The PDK used here is IHP SG13G2 with a modified .lib file: the timing, capacitance and power values were changed, while the .lef, .gds and wire RC files are unchanged. All results below are for the modified .lib, and differ from what the original PDK gives.

$ cat config.mk
export PLATFORM = ihp-sg13g2
export DESIGN_NAME = user_wb_arbiter
export DESIGN_NICKNAME = d
export VERILOG_FILES = /design/src/rtl/user_wb_arbiter.sv
export SDC_FILE = /design/constraint.sdc
export NUM_CORES = 1
export LEC_CHECK = 0
export BUFFER_PORTS_ARGS = -buffer_cell sg13g2_buf_1
export CORE_MARGIN = 30
export CORE_UTILIZATION = 28
export CTS_CLUSTER_DIAMETER = 120
export DETAILED_ROUTE_END_ITERATION = 8
export LIB_FILES = /design/modified/sg13g2_stdcell_typ_1p20V_25C.lib
export PLACE_DENSITY = 0.92
export SYNTH_ARGS = -nofsm -noshare
export SYNTH_HDL_FRONTEND = slang
export SYNTH_SLANG_ARGS = --single-unit
$ cat constraint.sdc
create_clock -name wb_clk_i -period 1.1 [get_ports wb_clk_i]
set_input_delay 0.11 -clock wb_clk_i [delete_from_list [all_inputs] [get_ports wb_clk_i]]
set_output_delay 0.11 -clock wb_clk_i [all_outputs]
set_load 0.01 [all_outputs]
$ cat src/rtl/user_wb_arbiter.sv
// Two-master, one-slave Wishbone classic arbiter with round-robin grant held for a full bus cycle.
// Optional slave watchdog enabled by defining USER_WB_ARB_TIMEOUT_EN.
module user_wb_arbiter #(
  parameter int unsigned TIMEOUT = 255,
  parameter int unsigned AW      = 32,
  parameter int unsigned DW      = 32
) (
  input  logic              wb_clk_i,
  input  logic              wb_rst_i,
  // master 0 (Caravel management)
  input  logic              wbs_cyc_i,
  input  logic              wbs_stb_i,
  input  logic              wbs_we_i,
  input  logic [DW/8-1:0]   wbs_sel_i,
  input  logic [AW-1:0]     wbs_adr_i,
  input  logic [DW-1:0]     wbs_dat_i,
  output logic              wbs_ack_o,
  output logic [DW-1:0]     wbs_dat_o,
  // master 1 (LA probes / user DMA)
  input  logic              m1_cyc_i,
  input  logic              m1_stb_i,
  input  logic              m1_we_i,
  input  logic [DW/8-1:0]   m1_sel_i,
  input  logic [AW-1:0]     m1_adr_i,
  input  logic [DW-1:0]     m1_dat_i,
  output logic              m1_ack_o,
  output logic [DW-1:0]     m1_dat_o,
  // shared slave
  output logic              s_cyc_o,
  output logic              s_stb_o,
  output logic              s_we_o,
  output logic [DW/8-1:0]   s_sel_o,
  output logic [AW-1:0]     s_adr_o,
  output logic [DW-1:0]     s_dat_o,
  input  logic              s_ack_i,
  input  logic [DW-1:0]     s_dat_i,
  output logic              timeout_o
);

  typedef enum logic [1:0] {
    IDLE   = 2'd0,
    GRANT0 = 2'd1,
    GRANT1 = 2'd2
  } state_t;

  localparam logic [15:0] TIMEOUT_LAST = 16'(TIMEOUT - 1);

  state_t state;
  state_t state_next;
  logic   last;
  logic   last_next;
  logic   req0;
  logic   req1;
  logic   granted;
  logic   owner_cyc;
  logic   expire;

  assign req0 = wbs_cyc_i & wbs_stb_i;
  assign req1 = m1_cyc_i & m1_stb_i;

  assign granted   = (state == GRANT0) || (state == GRANT1);
  assign owner_cyc = (state == GRANT0) ? wbs_cyc_i :
                     (state == GRANT1) ? m1_cyc_i  : 1'b0;

`ifdef USER_WB_ARB_TIMEOUT_EN
  localparam logic [DW-1:0] TIMEOUT_DATA = DW'(32'hDEAD_BEEF);

  logic [15:0] wd_count;
  logic        timeout_q;

  // An aborting master gets no forced ack; the grant simply ends.
  assign expire = granted && owner_cyc && !s_ack_i && (wd_count == TIMEOUT_LAST);

  // Counter only advances while granted; IDLE always separates grants so clearing there suffices.
  always_ff @(posedge wb_clk_i) begin
    if (wb_rst_i) begin
      wd_count  <= 16'd0;
      timeout_q <= 1'b0;
    end else begin
      timeout_q <= expire;
      if (!granted) begin
        wd_count <= 16'd0;
      end else if (!s_ack_i) begin
        wd_count <= wd_count + 16'd1;
      end
    end
  end

  assign timeout_o = timeout_q;
`else
  logic unused_timeout_cfg;

  assign unused_timeout_cfg = ^TIMEOUT_LAST;
  assign expire             = 1'b0;
  assign timeout_o          = 1'b0;
`endif

  always_ff @(posedge wb_clk_i) begin
    if (wb_rst_i) begin
      state <= IDLE;
      last  <= 1'b1;
    end else begin
      state <= state_next;
      last  <= last_next;
    end
  end

  always_comb begin
    state_next = state;
    last_next  = last;
    s_cyc_o    = 1'b0;
    s_stb_o    = 1'b0;
    s_we_o     = 1'b0;
    s_sel_o    = '0;
    s_adr_o    = '0;
    s_dat_o    = '0;
    wbs_ack_o  = 1'b0;
    wbs_dat_o  = '0;
    m1_ack_o   = 1'b0;
    m1_dat_o   = '0;

    case (state)
      IDLE: begin
        // On a tie the master opposite the previous owner wins.
        if (req0 && (!req1 || last)) begin
          state_next = GRANT0;
          last_next  = 1'b0;
        end else if (req1) begin
          state_next = GRANT1;
          last_next  = 1'b1;
        end
      end

      GRANT0: begin
        s_cyc_o   = wbs_cyc_i & !expire;
        s_stb_o   = wbs_stb_i & !expire;
        s_we_o    = wbs_we_i;
        s_sel_o   = wbs_sel_i;
        s_adr_o   = wbs_adr_i;
        s_dat_o   = wbs_dat_i;
        wbs_ack_o = (s_ack_i & wbs_cyc_i) | expire;
`ifdef USER_WB_ARB_TIMEOUT_EN
        wbs_dat_o = expire ? TIMEOUT_DATA : s_dat_i;
`else
        wbs_dat_o = s_dat_i;
`endif
        if (s_ack_i || !wbs_cyc_i || expire) begin
          state_next = IDLE;
        end
      end

      GRANT1: begin
        s_cyc_o  = m1_cyc_i & !expire;
        s_stb_o  = m1_stb_i & !expire;
        s_we_o   = m1_we_i;
        s_sel_o  = m1_sel_i;
        s_adr_o  = m1_adr_i;
        s_dat_o  = m1_dat_i;
        m1_ack_o = (s_ack_i & m1_cyc_i) | expire;
`ifdef USER_WB_ARB_TIMEOUT_EN
        m1_dat_o = expire ? TIMEOUT_DATA : s_dat_i;
`else
        m1_dat_o = s_dat_i;
`endif
        if (s_ack_i || !m1_cyc_i || expire) begin
          state_next = IDLE;
        end
      end

      default: begin
        state_next = IDLE;
      end
    endcase
  end

endmodule

$ cat ihp-sg13g2_excerpts/config.mk
# From ihp-sg13g2/config.mk (excerpt)
# The design's config.mk overrides what is set with ?=.
export DONT_USE_CELLS += \
sg13g2_lgcp_1 \
sg13g2_sighold \
sg13g2_slgcp_1 \
sg13g2_dfrbp_2
export IO_PLACER_V ?= Metal2
export IO_PLACER_H ?= Metal3
export MIN_ROUTING_LAYER    ?= Metal2
export MAX_ROUTING_LAYER    ?= Metal5
$ cat ihp-sg13g2_excerpts/tech.lef
# From ihp-sg13g2/lef/sg13g2_tech.lef (excerpt)
LAYER Metal1
  TYPE ROUTING ;
  DIRECTION HORIZONTAL ;
  PITCH 0.42 ;
  WIDTH 0.16 ;
END Metal1
LAYER Metal2
  TYPE ROUTING ;
  DIRECTION VERTICAL ;
  PITCH 0.48 ;
  WIDTH 0.20 ;
END Metal2
LAYER Metal3
  TYPE ROUTING ;
  DIRECTION HORIZONTAL ;
  PITCH 0.42 ;
  WIDTH 0.20 ;
END Metal3
LAYER Metal4
  TYPE ROUTING ;
  DIRECTION VERTICAL ;
  PITCH 0.48 ;
  WIDTH 0.20 ;
END Metal4
LAYER Metal5
  TYPE ROUTING ;
  DIRECTION HORIZONTAL ;
  PITCH 0.42 ;
  WIDTH 0.20 ;
END Metal5
# From ihp-sg13g2/lef/sg13g2_stdcell.lef (excerpt)
SITE CoreSite
  CLASS CORE ;
  SIZE 0.48 BY 3.78 ;
END CoreSite
$ cat ihp-sg13g2_excerpts/setRC.tcl
# From ihp-sg13g2/setRC.tcl (excerpt)
# kohm/um and pF/um, for estimates until the routed wires are extracted.
set_layer_rc -layer Metal2 -resistance 2.53519E-03 -capacitance 1.69121E-04
set_layer_rc -layer Metal3 -resistance 1.54329E-03 -capacitance 1.82832E-04
set_layer_rc -layer Metal4 -resistance 6.31424E-04 -capacitance 1.66454E-04
set_layer_rc -layer Metal5 -resistance 6.84051E-04 -capacitance 8.57431E-05
set_wire_rc -signal -resistance 2.07259E-03 -capacitance 1.73072E-04
set_wire_rc -clock -resistance 2.48603E-03 -capacitance 1.44812E-04
$ cat ihp-sg13g2_excerpts/modified/cells.lib
/* modified .lib (not the original values) */
/* An excerpt, not the whole library; the values are the modified ones that the flow read. Cells:
   for some kinds of gate, the type with the most total area after synthesis of the first run. Some
   cells of the worst setup path after synthesis of the first run are included. Some of that path's
   arcs have their delay table, with only the index points near the path's slews and loads. The
   other tables are samples, cut to their first index points. Everything else is left out. */
/* /design/modified/sg13g2_stdcell_typ_1p20V_25C.lib (modified) */
library (sg13g2_stdcell_typ_1p20V_25C) {
  delay_model : table_lookup;
  capacitive_load_unit (1,pf);
  leakage_power_unit : "1pW";
  time_unit : "1ns";
  voltage_unit : "1V";
  nom_voltage : 1.2;
  power_lut_template (POWER_7x7ds1) {
    variable_1 : input_transition_time;
    variable_2 : total_output_net_capacitance;
  }
  lu_table_template (TIMING_DELAY_7x7ds1) {
    variable_1 : input_net_transition;
    variable_2 : total_output_net_capacitance;
  }
  cell (sg13g2_a22oi_1) {
    area : 10.8486;
    cell_leakage_power : 59.712;
    pin (Y) {
      direction : "output";
      function : "!((A1*A2)+(B1*B2))";
      timing () {
        related_pin : "A1";
        timing_sense : negative_unate;
        timing_type : combinational;
        cell_rise (TIMING_DELAY_7x7ds1) {
          index_1 ("0.0186, 0.0966, 0.174");
          index_2 ("0.001, 0.0234, 0.039");
          values ( \
            "0.0659719, 0.226371, 0.336404", \
            "0.100074, 0.267004, 0.377492", \
            "0.120354, 0.300826, 0.412303" \
          );
        }
      }
      internal_power () {
        related_pin : "B2";
        rise_power (POWER_7x7ds1) {
          index_1 ("0.0186, 0.0966, 0.174");
          index_2 ("0.001, 0.0234");
          values ( \
            "0.00259161, 0.00283633", \
            "0.0023264, 0.00260987", \
            "0.00237889, 0.00259043" \
          );
        }
      }
    }
    pin (A1) {
      direction : "input";
      capacitance : 0.00297947;
    }
    pin (A2) {
      direction : "input";
      capacitance : 0.00297186;
    }
    pin (B1) {
      direction : "input";
      capacitance : 0.00291636;
    }
    pin (B2) {
      direction : "input";
      capacitance : 0.00289477;
    }
  }
  cell (sg13g2_and2_1) {
    area : 9.072;
    cell_leakage_power : 111.464;
    pin (X) {
      direction : "output";
      function : "(A*B)";
      internal_power () {
        related_pin : "B";
        rise_power (POWER_7x7ds1) {
          index_1 ("0.0186, 0.0966, 0.174");
          index_2 ("0.001, 0.0234");
          values ( \
            "0.00874091, 0.0091911", \
            "0.00846514, 0.00886815", \
            "0.0084149, 0.00875084" \
          );
        }
      }
    }
    pin (A) {
      direction : "input";
      capacitance : 0.00246628;
    }
    pin (B) {
      direction : "input";
      capacitance : 0.00246004;
    }
  }
  cell (sg13g2_and3_1) {
    area : 12.7008;
    pin (X) {
      direction : "output";
      function : "(A*B*C)";
      timing () {
        related_pin : "C";
        timing_sense : positive_unate;
        timing_type : combinational;
        cell_rise (TIMING_DELAY_7x7ds1) {
          index_1 ("0.0186, 0.0966, 0.174");
          index_2 ("0.001, 0.0234");
          values ( \
            "0.0936991, 0.162275", \
            "0.12012, 0.18929", \
            "0.139029, 0.209526" \
          );
        }
      }
    }
    pin (A) {
      direction : "input";
      capacitance : 0.00245965;
    }
    pin (B) {
      direction : "input";
      capacitance : 0.00243898;
    }
    pin (C) {
      direction : "input";
      capacitance : 0.00244681;
    }
  }
  cell (sg13g2_buf_2) {
    area : 9.072;
    pin (X) {
      direction : "output";
      function : "A";
      timing () {
        related_pin : "A";
        timing_sense : positive_unate;
        timing_type : combinational;
        cell_rise (TIMING_DELAY_7x7ds1) {
          index_1 ("0.0186, 0.0966, 0.174");
          index_2 ("0.001, 0.0468, 0.078");
          values ( \
            "0.0465367, 0.104748, 0.141073", \
            "0.077612, 0.13672, 0.173005", \
            "0.0977184, 0.158056, 0.194397" \
          );
        }
      }
    }
    pin (A) {
      direction : "input";
      capacitance : 0.00269784;
    }
  }
  cell (sg13g2_buf_8) {
    area : 23.5872;
    cell_leakage_power : 429.468;
    pin (X) {
      direction : "output";
      function : "A";
      timing () {
        related_pin : "A";
        timing_sense : positive_unate;
        timing_type : combinational;
        cell_rise (TIMING_DELAY_7x7ds1) {
          index_1 ("0.0186, 0.0966");
          index_2 ("0.001, 0.1872");
          values ( \
            "0.0463724, 0.10683", \
            "0.0777532, 0.139187" \
          );
        }
      }
    }
    pin (A) {
      direction : "input";
      capacitance : 0.00882275;
    }
  }
  cell (sg13g2_dfrbpq_1) {
    area : 48.9888;
    cell_leakage_power : 245.048;
    pin (Q) {
      direction : "output";
      function : "IQ";
      timing () {
        related_pin : "CLK";
        timing_sense : non_unate;
        timing_type : rising_edge;
        cell_rise (TIMING_DELAY_7x7ds1) {
          index_1 ("0.0186, 0.0966");
          index_2 ("0.001, 0.0234, 0.039");
          values ( \
            "0.168817, 0.23928, 0.286062", \
            "0.209394, 0.280478, 0.327385" \
          );
        }
      }
    }
    pin (CLK) {
      direction : "input";
      capacitance : 0.00238192;
    }
    pin (D) {
      direction : "input";
      capacitance : 0.00122087;
    }
    pin (RESET_B) {
      direction : "input";
      capacitance : 0.00437453;
    }
    ff (IQ,IQN) {
      clear : "RESET_B'";
      clocked_on : "CLK";
      next_state : "D";
    }
  }
  cell (sg13g2_inv_1) {
    area : 5.4432;
    cell_leakage_power : 35.9118;
    pin (Y) {
      direction : "output";
      function : "!(A)";
      timing () {
        related_pin : "A";
        timing_sense : negative_unate;
        timing_type : combinational;
        cell_rise (TIMING_DELAY_7x7ds1) {
          index_1 ("0.0186, 0.0966");
          index_2 ("0.001, 0.0234");
          values ( \
            "0.0185082, 0.0764072", \
            "0.0358501, 0.114641" \
          );
        }
      }
      internal_power () {
        related_pin : "A";
        rise_power (POWER_7x7ds1) {
          index_1 ("0.0186, 0.0966");
          index_2 ("0.001, 0.0234");
          values ( \
            "0.00142727, 0.00183538", \
            "0.00142684, 0.0016082" \
          );
        }
      }
    }
    pin (A) {
      direction : "input";
      capacitance : 0.00232263;
    }
  }
  cell (sg13g2_nand3b_1) {
    area : 12.7008;
    cell_leakage_power : 78.0239;
    pin (Y) {
      direction : "output";
      function : "!(!A_N*B*C)";
      timing () {
        related_pin : "A_N";
        timing_sense : positive_unate;
        timing_type : combinational;
        cell_rise (TIMING_DELAY_7x7ds1) {
          index_1 ("0.0186, 0.0966");
          index_2 ("0.001, 0.0234, 0.039");
          values ( \
            "0.0521625, 0.113525, 0.15469", \
            "0.0839296, 0.145893, 0.187197" \
          );
        }
      }
    }
    pin (A_N) {
      direction : "input";
      capacitance : 0.00215588;
    }
    pin (B) {
      direction : "input";
      capacitance : 0.0028839;
    }
    pin (C) {
      direction : "input";
      capacitance : 0.00290014;
    }
  }
  cell (sg13g2_nor2b_1) {
    area : 9.072;
    pin (Y) {
      direction : "output";
      function : "!(A+!B_N)";
      timing () {
        related_pin : "B_N";
        timing_sense : positive_unate;
        timing_type : combinational;
        cell_rise (TIMING_DELAY_7x7ds1) {
          index_1 ("0.0186, 0.0966");
          index_2 ("0.001, 0.0234");
          values ( \
            "0.09202, 0.260095", \
            "0.134949, 0.303341" \
          );
        }
      }
    }
    pin (A) {
      direction : "input";
      capacitance : 0.00292348;
    }
    pin (B_N) {
      direction : "input";
      capacitance : 0.00226593;
    }
  }
  cell (sg13g2_nor2b_2) {
    area : 12.7008;
    cell_leakage_power : 89.8027;
    pin (Y) {
      direction : "output";
      function : "!(A+!B_N)";
    }
    pin (A) {
      direction : "input";
      capacitance : 0.00567165;
    }
    pin (B_N) {
      direction : "input";
      capacitance : 0.00268047;
    }
  }
  cell (sg13g2_o21ai_1) {
    area : 9.072;
    cell_leakage_power : 58.2544;
    pin (Y) {
      direction : "output";
      function : "!((A1+A2)*B1)";
      timing () {
        related_pin : "A1";
        timing_sense : negative_unate;
        timing_type : combinational;
        cell_rise (TIMING_DELAY_7x7ds1) {
          index_1 ("0.0186, 0.0966, 0.174");
          index_2 ("0.001, 0.0234, 0.039");
          values ( \
            "0.0721888, 0.241517, 0.357463", \
            "0.102976, 0.276515, 0.392766", \
            "0.122995, 0.306466, 0.423143" \
          );
        }
      }
    }
    pin (A1) {
      direction : "input";
      capacitance : 0.00337155;
    }
    pin (A2) {
      direction : "input";
      capacitance : 0.0033406;
    }
    pin (B1) {
      direction : "input";
      capacitance : 0.00320963;
    }
  }
  cell (sg13g2_or2_1) {
    area : 9.072;
    cell_leakage_power : 82.7244;
    pin (X) {
      direction : "output";
      function : "(A+B)";
      timing () {
        related_pin : "A";
        timing_sense : positive_unate;
        timing_type : combinational;
        cell_rise (TIMING_DELAY_7x7ds1) {
          index_1 ("0.0186, 0.0966");
          index_2 ("0.001, 0.0234, 0.039");
          values ( \
            "0.074404, 0.16149, 0.218822", \
            "0.12346, 0.211237, 0.268638" \
          );
        }
      }
    }
    pin (A) {
      direction : "input";
      capacitance : 0.00175281;
    }
    pin (B) {
      direction : "input";
      capacitance : 0.00163096;
    }
  }
  cell (sg13g2_tiehi) {
    area : 7.2576;
    cell_leakage_power : 35.4203;
    pin (L_HI) {
      direction : "output";
      function : "1";
    }
  }
}
The following results are with the modified .lib, not the original.
-- Yosys cells after proc, flatten, opt, wreduce, memory -nomap -nowiden
Index checks and enable logic that the tools add are counted.
- eq/ne operators: 5
- muxes and demuxes: 17
- bitwise operators: 4
- reduce and logical (&&, ||, !) cells: 11
- operator list (operator ; count):
    32-bit case mux with 2 select lines ; 2
    32-bit 2-to-1 mux ; 2
    2-bit 2-to-1 mux ; 4
    4-bit case mux with 2 select lines ; 1
    1-bit case mux with 2 select lines ; 3
    2-bit case mux with 3 select lines ; 1
    1-bit AND ; 4
    1-bit 2-to-1 mux ; 4
    2-bit by 1-bit != test with 1-bit output (second input constant) ; 2
    1-bit logical NOT ; 3
    1-bit logical OR ; 3
    3-bit != test (second input constant) ; 1
    3-bit AND reduction ; 1
    2-bit by 1-bit equality test with 1-bit output (second input constant) ; 1
    2-bit equality test (second input constant) ; 1
    2-bit logical NOT ; 1
    2-bit AND reduction ; 1
    2-bit nonzero test ; 1
    1-bit logical AND ; 1
- word-level logic and storage cells: 39
- flip-flop bits (word level): 3

-- Depth between registers and ports, before layout
Gate-level depths: netlist of the first run.
- depth in word-level cells: 6
- depth in mapped cells: 6
- gate-level depth less buffers: 3

-- Worst setup path before layout of the first run
Ideal clock, no wire load.
- path kind: register -> output
- start: reg state[0]
- end: out wbs_ack_o
- cell stages (with the launch flop): 6
- required time: 990 ps
- slack: 280 ps
- buffers on the path: 3
- data arrival time: 710 ps
- path through: dfrbpq_1 nor2b_1 buf_2 buf_8 buf_8 and3_1
- cells in the longest elaborated chain, start to end: 2
- ends and longest elaborated chain (item ; line ; RTL):
    start, declared ; 48 ; state_t state;
    start signal, assigned ; 103 ; state <= state_next;
    2-bit by 1-bit equality test with 1-bit output ; 122 ; case (state)
    1-bit 2-to-1 mux ; 122 ;
    end, declared ; 17 ; output logic wbs_ack_o,
Every way passes these cells.

-- Worst setup path after layout of the first run
- start: reg state[0]
- end: out s_adr_o[25]
- cells in the longest elaborated chain, start to end: 2
- elaborated cells on any way between the ends: 3
- those cells by class: eq/ne (2); mux (1)
- ends and longest elaborated chain (item ; line ; RTL):
    2-bit equality test or 2-bit by 1-bit equality test with 1-bit output (tied branches) ; 122 ;
    32-bit case mux with 2 select lines (*) ; 122 ;
    end, declared ; 33 ; output logic [AW-1:0] s_adr_o,
Mark *: on every way between the ends. The rest lies on a longest branch, timed or not.

-- Use of the excerpt's cells after synthesis of the first run
- instances and area (library cell ; count ; total area (µm²)):
    a22oi_1 ; 71 ; 770.3
    and2_1 ; 65 ; 589.7
    inv_1 ; 73 ; 397.4
    dfrbpq_1 ; 3 ; 147.0
    buf_8 ; 6 ; 141.5
    buf_2 ; 14 ; 127.0
    nand3b_1 ; 3 ; 38.1
    and3_1 ; 2 ; 25.4
    nor2b_2 ; 1 ; 12.7
    nor2b_1 ; 1 ; 9.1
    o21ai_1 ; 1 ; 9.1
    or2_1 ; 1 ; 9.1
    tiehi ; 1 ; 7.3
    types not in the excerpt (8) ; 14 ; 145.2
    all cells ; 256 ; 2428.6

-- Cell delays on the worst setup path before layout of the first run
Ideal clock, no wire load.
- path kind: register -> output
- launch clock arrival: 0.0000 ns
- arcs (library cell ; timing arc ; transitions ; input transition (ns) ; fanout ; output load (pF) ; arc delay (ns)):
    dfrbpq_1 ; CLK to Q ; rise to rise ; 0.0000 ; 6 ; 0.0195 ; 0.2172
    nor2b_1 ; B_N to Y ; rise to rise ; 0.0953 ; 1 ; 0.0027 ; 0.1473
    buf_2 ; A to X ; rise to rise ; 0.0623 ; 5 ; 0.0199 ; 0.0882
    buf_8 ; A to X ; rise to rise ; 0.0441 ; 10 ; 0.0509 ; 0.0729
    buf_8 ; A to X ; rise to rise ; 0.0328 ; 10 ; 0.0287 ; 0.0611
    and3_1 ; C to X ; rise to rise ; 0.0235 ; 1 ; 0.0100 ; 0.1229
- data arrival time: 0.7097 ns
- required time: 0.9900 ns
- slack: 0.2803 ns

The following results are with the modified .lib, not the original.
==> results of run 1 <==
==> per-stage QoR <==
stage	setup TNS [ps]	total power (W)	std cells	hold slack, ps
finish	0	0.000789	598	124
global route	-62.5	0.000856	598	145
CTS	0	0.000755	595	132
detailed placement	0	0.000632	591	267
global placement	0	0.000611	591	246
floorplan	0	0.000348	258	169
==> power by group through the flow <==
stage	clock [W]	sequential, W	combinational, W
finish	0.000114	0.000113	0.000562
global route	0.000130	0.000113	0.000613
CTS	0.000118	0.000114	0.000524
detailed placement	0	0.000114	0.000518
global placement	0	0.000113	0.000498
floorplan	0	0.000114	0.000234
==> worst max-delay path, delay by kind of cell (launching register included) <==
| family | cells | cell delay (ps) |
|---|---|---|
| simple gates | 1 | 180 |
| flops | 1 | 190 |
| compound gates | 1 | 90 |
| buf+inv | 5 | 380 |
==> timing repair <==
action | 4_1_cts | 5_1_grt
setup endpoints to repair | 81 | 110
gates cloned | 0 | 0
gates resized for setup | 10 | 59
setup buffers | 0 | 3
pin swaps | 0 | 15
==> logic make-up (layout without fill, tap and decap cells) <==
group,Yosys count,count (layout)
AO/OA/AOI/OAI,75,75
other,2,4
buffers and inverters,98,438
flip-flops,3,3
AND/OR/NAND/NOR,78,78
==> per-layer routing <==
| metal | GRT usage | part of all wire |
|---|---|---|
| Metal5 | 0 | 0.0031 |
| Metal4 | 0 | 0.033 |
| Metal3 | 0.167 | 0.43 |
| Metal2 | 0.276 | 0.53 |
==> final timing paths <==
| path | end | startpoint |
|---|---|---|
| setup / recovery | s_adr_o[25] | state[0] |
| hold / removal | state[1] | wb_rst_i |
| hold reg to reg | last | last |
| setup reg to reg | state[1] | state[0] |
==> cells in the mapped netlist, drive strengths merged, types with 2 or more instances <==
master	n	area [um2]
a21oi	3	27.2
dfrbpq	3	147
a22oi	71	770
nor2b	2	21.8
inv	73	397
nand3	2	18.1
and3	2	25.4
buf	25	334
and2	65	590
nand3b	3	38.1
==> flip-flops by register name, indices dropped and copies added (netlist names) <==
| name | cells |
|---|---|
| state | 2 |
| last | 1 |
==> cell type report <==
type	instances	area share
clock buffer	3	0.00857
clock inverter	1	0.00107
inverter	73	0.0782
multi-input combinational	153	0.304
sequential	3	0.0293
tie	4	0.00571
timing repair buffer	361	0.574
==> qor.yml, run 1 <==
antenna_found_initial: 0
core.rowCount: 24
power_frac_seq: 0.143
p_leak_nw: 146
start_util: 0.289
maxCapViolCount: 0
die_w_um: 153
worst_slew_pin_slew_ps: 147
rsz0062_at_grt: "yes"
synth_seq_cells: 3
synth_mux_area_frac: 0
syn_inst: 256
crit_fanout: 6
synth_compound_gate_area_share: 0.332
cpMaxStageDelayCell: "dfrbpq_1"
via_count: 3167
path_cells: "nor2b_2, buf_8, buf_2, buf_4, a22oi_1, inv_1, buf_2"
setup_viol: 0
fp.coreArea_um2: 8400
status: "finished, final reports clean"
regArea_um2: 149
place_area_um2: 4790
remaining_drc_errors: 0
postCtsHoldBufs: 0
critPathKind: "reg2out"
internal_power_w: 0.000432
clock_sinks: 3
cts_made_buffers: 3
fin_util: 0.604
synth_ff_type: "dfrbpq_1"
antenna_cells: 0
track_usage: 0.108
clockBufferDepth: 2
dieArea_um2: 23500
fin_nets: 776
period_share: 0.977
hold_path_class: "in2reg"
slowest_delay_ps: 190
final_common_cell: "buf_1"
wl_metal2_um: 10600
die_h_um: 153
seq_area_frac_synth: 0.0605
start_kind: "register"
n_tap_cell: 0
worst-r2r-cell-count: 6
min_period_ps: 1070
ioPinCount: 315
ys_types: 21
p_comb_frac: 0.712
switching_share: 0.452
clock_latency_ps: 130
fmax_mhz: 931
critPathRequiredTime_ps: 990
worst_slew_margin_rel: 0.941
min_delay_path_depth: 2
syn_area_per_cell_um2: 9.50
pwr-share-clk: 0.145
reg2reg_slack_ps: 260
root_buffer: "buf_4"
routabilityCongestion: 0.676
routedWlPerCell_um: 33.4
multi_input_area_um2: 1540
setup_ws_ps: 25.5
grt_pass1_wl_um: 26500
wl_um: 20000
cts_tree: "built"
htreeDepth: 1
final-max-slew-violation-count: 0
grt_max_degree: 9
nFillCells: 494
synth_area_um2: 2430
ant_nets: 0
drv_fanout: 0
hold_viol: 0
synthSimpleGateAreaFrac: 0.300
irDropWorstVdd_mv: 1.49
fin_area_um2: 5080
setup.worst_path.end_class: "output port"
final_layout_size_suffix_gt1_frac: 0.110
synth_comb_area_leader: "compound AO/OA/AOI/OAI gates"
yosysChipArea_um2: 2430
p_switching_w: 0.000356
crit_arrival_ps: 960
drt_iter0_markers: 169
drt-pass1-iter-count: 4
clock_skew_ps: 1.91
wl_metal3_um: 8620
clkTransAtPathRegs_ps: 20
p_per_area_nw_per_um2: 155
wl_metal4_um: 664
hpwl_um: 18500
crit_top_cell: "buf_2"
pre_cts_slack_ps: 83.9
yosysWarnings: 1
grt.overflow.total: 0
vias_per_cell: 5.30
areaGrowthSynthToFinish_pct: 109
layout_common_cells: "buf_1, inv_1, a22oi_1, and2_1, buf_2"
synth_xor_xnor_area_share: 0
io_buffers: 313
grt_pass1_vias: 2933
No activity file was read; power rests on OpenSTA's default activity.
==> inputs of run 2 (changes only) <==
- MAX_ROUTING_LAYER: default -> Metal4
The following results are with the modified .lib, not the original.
==> run 2 against run 1 <==
Against the previous run:
- utilization stayed put
- worst hold slack better by 0.51 ps
- sequential cell count stayed put
- sequential power hardly changed
- routed wire length is 0.20% higher
- clock skew is 0.51 ps higher
- cell area stayed put
- worst setup slack worse by 4.5 ps
- total power is 0.11% higher
- critical path depth stayed put
- non-clock buffer count stayed put
- largest cell class unchanged
- highest routed layer is now Metal4
==> qor.yml, run 2 (synthesized netlist as in run 1, its figures left out) <==
status: "finished, final reports clean"  # unchanged
critPathKind: "reg2out"  # unchanged
io_buffers: 313  # unchanged
areaGrowthSynthToFinish_pct: 109  # unchanged
clock_skew_ps: 2.42  # was 1.91 ps
reg2reg_slack_ps: 250  # was 260 ps
hpwl_um: 18500  # unchanged
largest_register: "state"  # unchanged
clock_latency_ps: 130  # about the same
fp.coreArea_um2: 8400  # unchanged
core.rowCount: 24  # unchanged
clockBufferDepth: 2  # unchanged
remaining_drc_errors: 0  # unchanged
routedWlPerCell_um: 33.5  # was 33.4 um
via_count: 3152  # was 3167
switching_share: 0.452  # about the same
internal_power_w: 0.000432  # about the same
instances_no_fill: 598  # unchanged
postCtsHoldBufs: 0  # unchanged
grt.overflow.total: 0  # unchanged
routabilityCongestion: 0.856  # was 0.676
top_regs: "state (2), last (1)"  # unchanged
drt_iter0_markers: 193  # was 169
drt-pass1-iter-count: 4  # unchanged
hold_start: "wb_rst_i"  # unchanged
setup.worst_path.end_class: "output port"  # unchanged
grt_pass1_wl_um: 26600  # was 26500 um
largest_reg_flops: 2  # unchanged
worst_slew_pin_slew_ps: 146  # was 147 ps
grt_pass1_vias: 2946  # was 2933
n_tap_cell: 0  # unchanged
crit_start: "state[0]"  # unchanged
grt_max_degree: 9  # unchanged
pre_cts_slack_ps: 83.9  # unchanged
setup_ws_ps: 21.0  # was 25.5 ps
p_comb_frac: 0.711  # was 0.712
nFillCells: 494  # unchanged
crit_top_cell: "buf_2"  # unchanged
crit_fanout: 6  # unchanged
layout_common_cells: "buf_1, inv_1, a22oi_1, and2_1, buf_2"  # unchanged
cts_tree: "built"  # unchanged
pwr-share-clk: 0.146  # was 0.145
whs_ps: 125  # was 124 ps
final_common_cell: "buf_1"  # unchanged
antenna_cells: 0  # unchanged
final_layout_size_suffix_gt1_frac: 0.110  # unchanged
multi_input_area_um2: 1540  # unchanged
clkTransAtPathRegs_ps: 20  # about the same
final-max-slew-violation-count: 0  # unchanged
dieArea_um2: 23500  # unchanged
fmax_mhz: 927  # was 931 MHz
antenna_found_initial: 0  # unchanged
p_leak_nw: 146  # unchanged
power_frac_seq: 0.143  # about the same
min_period_ps: 1080  # was 1070 ps
drv_fanout: 0  # unchanged
root_buffer: "buf_4"  # unchanged
start_kind: "register"  # unchanged
die_h_um: 153  # unchanged
track_usage: 0.149  # was 0.108
fin_nets: 776  # unchanged
period_share: 0.981  # was 0.977
htreeDepth: 1  # unchanged
fin_util: 0.604  # unchanged
cpMaxStageDelayCell: "dfrbpq_1"  # unchanged
clock_sinks: 3  # unchanged
crit_arrival_ps: 970  # was 960 ps
rsz0062_at_grt: "yes"  # unchanged
placed_cells: 591  # unchanged
ant_nets: 0  # unchanged
p_switching_w: 0.000357  # was 0.000356 W
p_per_area_nw_per_um2: 155  # about the same
r2r-start: "state[0]"  # unchanged
regArea_um2: 149  # unchanged
vias_per_cell: 5.27  # was 5.30
hold_path_class: "in2reg"  # unchanged
ioPinCount: 315  # unchanged
cts_made_buffers: 3  # unchanged
irDropWorstVdd_mv: 1.48  # was 1.49 mV
start_util: 0.289  # unchanged
setup_viol: 0  # unchanged
die_w_um: 153  # unchanged
worst_slew_margin_rel: 0.942  # was 0.941
critPathRequiredTime_ps: 990  # about the same
wl_um: 20000  # about the same
path_cells: "nor2b_2, buf_8, buf_2, buf_4, a22oi_1, inv_1, buf_2"  # unchanged
slowest_delay_ps: 200  # was 190 ps
hold_viol: 0  # unchanged
maxCapViolCount: 0  # unchanged
## run 2: worst max-delay path: cells and delay by family, from the launching register on
family / cells / cell delay (ps)
buffers and inverters: 5 / 380
AOI/OAI and AO/OA: 1 / 90
and+or+nand+nor: 1 / 180
DFF: 1 / 200
## run 2: what timing repair did
| action | in CTS | in global routing |
|---|---|---|
| endpoints found under the setup margin | 81 | 110 |
| pin swaps | 0 | 15 |
| setup buffers | 0 | 3 |
| gates resized for setup | 10 | 59 |
## run 2: through the flow
stage                     cell area (um2)  power, W  setup TNS [ps]
final                                5080  0.000790               0
after global routing                 5080  0.000856           -62.8
after CTS                            4860  0.000755               0
after detailed placement             4790  0.000632               0
after global placement               4790  0.000611               0
after floorplan                      2450  0.000348               0
## run 2: per-layer routing
metal / wire [um] / share of wire / global-route usage / vias up
Metal2: 10300 / 0.51 / 0.276 / 1458
Metal5: 0 / 0 / - / -
Metal3: 8650 / 0.43 / 0.167 / 182
Metal1: - / - / - / 1512
Metal4: 1120 / 0.056 / 0 / 0
## run 2: power groups by stage
stage | sequential (W) | clock [W] | combinational (W)
floorplan | 0.000114 | 0 | 0.000234
global placement | 0.000113 | 0 | 0.000498
detailed placement | 0.000114 | 0 | 0.000518
CTS | 0.000114 | 0.000118 | 0.000524
global route | 0.000113 | 0.000130 | 0.000613
finish | 0.000113 | 0.000115 | 0.000561
## run 2: layout make-up
class	count	share of cell area
inverters	73	0.0782
repair buffers	361	0.574
flip-flops and latches	3	0.0293
clock buffers	3	0.00857
multi-input cells	153	0.304
tie cells	4	0.00571
clock inverters	1	0.00107
## run 2: path summary, 6_finish.rpt
kind	end	depth (start not counted)
worst min register to register	last	2
worst max register to register	state[1]	6
worst max-delay path	s_adr_o[25]	7
worst min-delay path	state[1]	2
==> inputs of run 3 (changes only) <==
- ABC_AREA: default -> 1
- CORE_UTILIZATION: 28 -> 33
The following results are with the modified .lib, not the original.
==> run 3 against run 2 <==
Against the previous run:
- sequential share of layout area decreased by 0.20 points
- combinational power increased by 24%
- area after synthesis up 34%
- critical path depth is 1 lower
- first-iteration DRC count down 19%
==> qor.yml, run 3 <==
drt_iter0_markers: 156  # was 193
cts_tree: "built"  # unchanged
core.rowCount: 26  # was 24
hold_path_class: "in2reg"  # unchanged
setup_viol: 0  # unchanged
pwr-share-clk: 0.128  # was 0.146
seq_area_frac_synth: 0.0453  # was 0.0605
clock_latency_ps: 130  # about the same
placed_cells: 735  # was 591
synth_ff_type: "dfrbpq_1"  # unchanged
ant_nets: 0  # unchanged
drv_fanout: 0  # unchanged
htreeDepth: 1  # unchanged
hold_viol: 0  # unchanged
clockBufferDepth: 2  # unchanged
cts_setup_buffers: 0  # unchanged
grt_pass1_vias: 3118  # was 2946
p_switching_w: 0.000494  # was 0.000357 W
track_usage: 0.137  # was 0.149
clkTransAtPathRegs_ps: 30  # was 20 ps
synthTopCellsByCount: "nand2_1, inv_1, o21ai_1, buf_8, nand3_1"  # was inv_1, a22oi_1, and2_1, buf_2, buf_8
yosysWarnings: 1  # unchanged
instances_no_fill: 739  # was 598
critPathKind: "reg2out"  # unchanged
netlist.area_leader.share: 0.326  # was 0.317
rsz0062_at_grt: "yes"  # unchanged
fin_area_um2: 5510  # was 5080 um2
routabilityCongestion: 0.794  # was 0.856
power_frac_seq: 0.129  # was 0.143
crit_arrival_ps: 920  # was 970 ps
final-max-slew-violation-count: 0  # unchanged
antenna_found_initial: 0  # unchanged
place_area_um2: 5440  # was 4790 um2
start_util: 0.334  # was 0.289
wl_um: 19300  # was 20000 um
dieArea_um2: 25300  # was 23500 um2
io_buffers: 313  # unchanged
drt-pass1-iter-count: 4  # unchanged
period_share: 0.936  # was 0.981
syn_inst: 400  # was 256
critPathRequiredTime_ps: 990  # about the same
irDropWorstVdd_mv: 2.58  # was 1.48 mV
die_h_um: 159  # was 153 um
grt_pass1_wl_um: 26600  # about the same
largest_reg_flops: 2  # unchanged
p_per_area_nw_per_um2: 170  # was 155 nW/um2
fp.coreArea_um2: 9720  # was 8400 um2
nFillCells: 642  # was 494
root_buffer: "buf_4"  # unchanged
status: "finished, final reports clean"  # unchanged
switching_share: 0.528  # was 0.452
clock_skew_ps: 5.10  # was 2.42 ps
routedWlPerCell_um: 26.1  # was 33.5 um
areaGrowthSynthToFinish_pct: 69.8  # was 109%
syn_area_per_cell_um2: 8.11  # was 9.50 um2
worst_slew_pin_slew_ps: 151  # was 146 ps
layout_common_cells: "buf_1, nand2_1, inv_1, o21ai_1, buf_2"  # was buf_1, inv_1, a22oi_1, and2_1, buf_2
antenna_cells: 0  # unchanged
min_period_ps: 1030  # was 1080 ps
via_count: 3256  # was 3152
p_comb_frac: 0.743  # was 0.711
final_common_cell: "buf_1"  # unchanged
synth.most_common_cell: "nand2_1"  # was inv_1
p_leak_nw: 169  # was 146 nW
largest_register: "state"  # unchanged
grt_max_degree: 9  # unchanged
n_tap_cell: 0  # unchanged
setup.worst_path.end_class: "output port"  # unchanged
worst_slew_margin_rel: 0.940  # was 0.942
crit_fanout: 8  # was 6
synth_seq_cells: 3  # unchanged
ioPinCount: 315  # unchanged
postCtsHoldBufs: 0  # unchanged
ys_types: 17  # was 21
top_regs: "state (2), last (1)"  # unchanged
cts_made_buffers: 3  # unchanged
vias_per_cell: 4.41  # was 5.27
power.total_w: 0.000936  # was 0.000790 W
fin_util: 0.567  # was 0.604
start_kind: "register"  # unchanged
grt.overflow.total: 0  # unchanged
remaining_drc_errors: 0  # unchanged
synth_top_area_cell: "nand2_1"  # was a22oi_1
synth_area_um2: 3250  # was 2430 um2
clock_sinks: 3  # unchanged
fmax_mhz: 971  # was 927 MHz
maxCapViolCount: 0  # unchanged
yosys-top-cells-area: "nand2_1, inv_1, o21ai_1, buf_8, dfrbpq_1"  # was a22oi_1, and2_1, inv_1, dfrbpq_1, buf_8
internal_power_w: 0.000442  # was 0.000432 W
fin_nets: 917  # was 776
die_w_um: 159  # was 153 um
hpwl_um: 18100  # was 18500 um
finalSetupTns_ps: 0  # unchanged
final_layout_size_suffix_gt1_frac: 0.0460  # was 0.110
-- run 3: cell count changes after synthesis, sizes merged, moves of 3 or more --
cell and delta:
o21ai +69, a22oi -71, and2 -65, nand3 +4, inv +71, nand2 +148, a21oi -3
-- run 3: cell families after synthesis --
group / Yosys count / share of synthesized area
and+or+nand+nor: 158 / 0.362
buffers and inverters: 167 / 0.393
AOI/OAI and AO/OA: 70 / 0.196
other: 2 / 0.00447
DFF: 3 / 0.0453
-- run 3: worst paths after layout --
path	end	cells past startpoint	slack (ps)	startpoint
min	state[1]	4	160	wb_rst_i
max	s_adr_o[26]	6	70	state[1]
max reg2reg	state[1]	7	390	state[1]
min reg2reg	last	2	340	last
-- run 3: power by group through the flow --
| stage | clock [W] | sequential [W] | combinational, W |
|---|---|---|---|
| after global routing | 0.000133 | 0.000121 | 0.000780 |
| final | 0.000120 | 0.000120 | 0.000695 |
| after CTS | 0.000121 | 0.000120 | 0.000690 |
| after detailed placement | 0 | 0.000120 | 0.000687 |
| after global placement | 0 | 0.000120 | 0.000672 |
| after floorplan | 0 | 0.000119 | 0.000373 |
-- run 3: layer usage --
| layer | track usage | share of wire | vias up | wire [um] |
|---|---|---|---|---|
| Metal5 | - | 0 | - | 0 |
| Metal4 | 0 | 0.023 | 0 | 439 |
| Metal3 | 0.148 | 0.42 | 95 | 8120 |
| Metal2 | 0.259 | 0.56 | 1367 | 10700 |
| Metal1 | - | - | 1794 | - |
-- run 3: metrics by stage --
| step | hold slack [ps] | setup WS [ps] |
|---|---|---|
| after floorplan | 226 | 380 |
| after global placement | 283 | 151 |
| after detailed placement | 290 | 138 |
| after CTS | 155 | 2.85 |
| after global routing | 174 | -14.7 |
| final | 157 | 70.2 |
-- run 3: repair_timing --
action	4_1_cts	5_1_grt
gates resized for setup	2	11
hold endpoints to repair	0	0
pin swaps	1	3
setup endpoints to repair	2	32
gates cloned	0	0
-- run 3: cell type report --
cell class | count | area (um2) | area share
Clock buffer | 3 | 43.5 | 0.00790
Tie cell | 4 | 29.0 | 0.00527
Timing Repair Buffer | 356 | 2660 | 0.483
Sequential cell | 3 | 151 | 0.0273
Inverter | 144 | 809 | 0.147
Multi-Input combinational cell | 228 | 1810 | 0.328
Clock inverter | 1 | 5.44 | 0.000988
-- run 3: worst max-delay path, cell delays in order, from the launching register on --
cell and delay, ps:
dfrbpq_2 220, inv_4 30, nand2_1 60, buf_2 120
buf_2 110, o21ai_1 150, buf_2 110
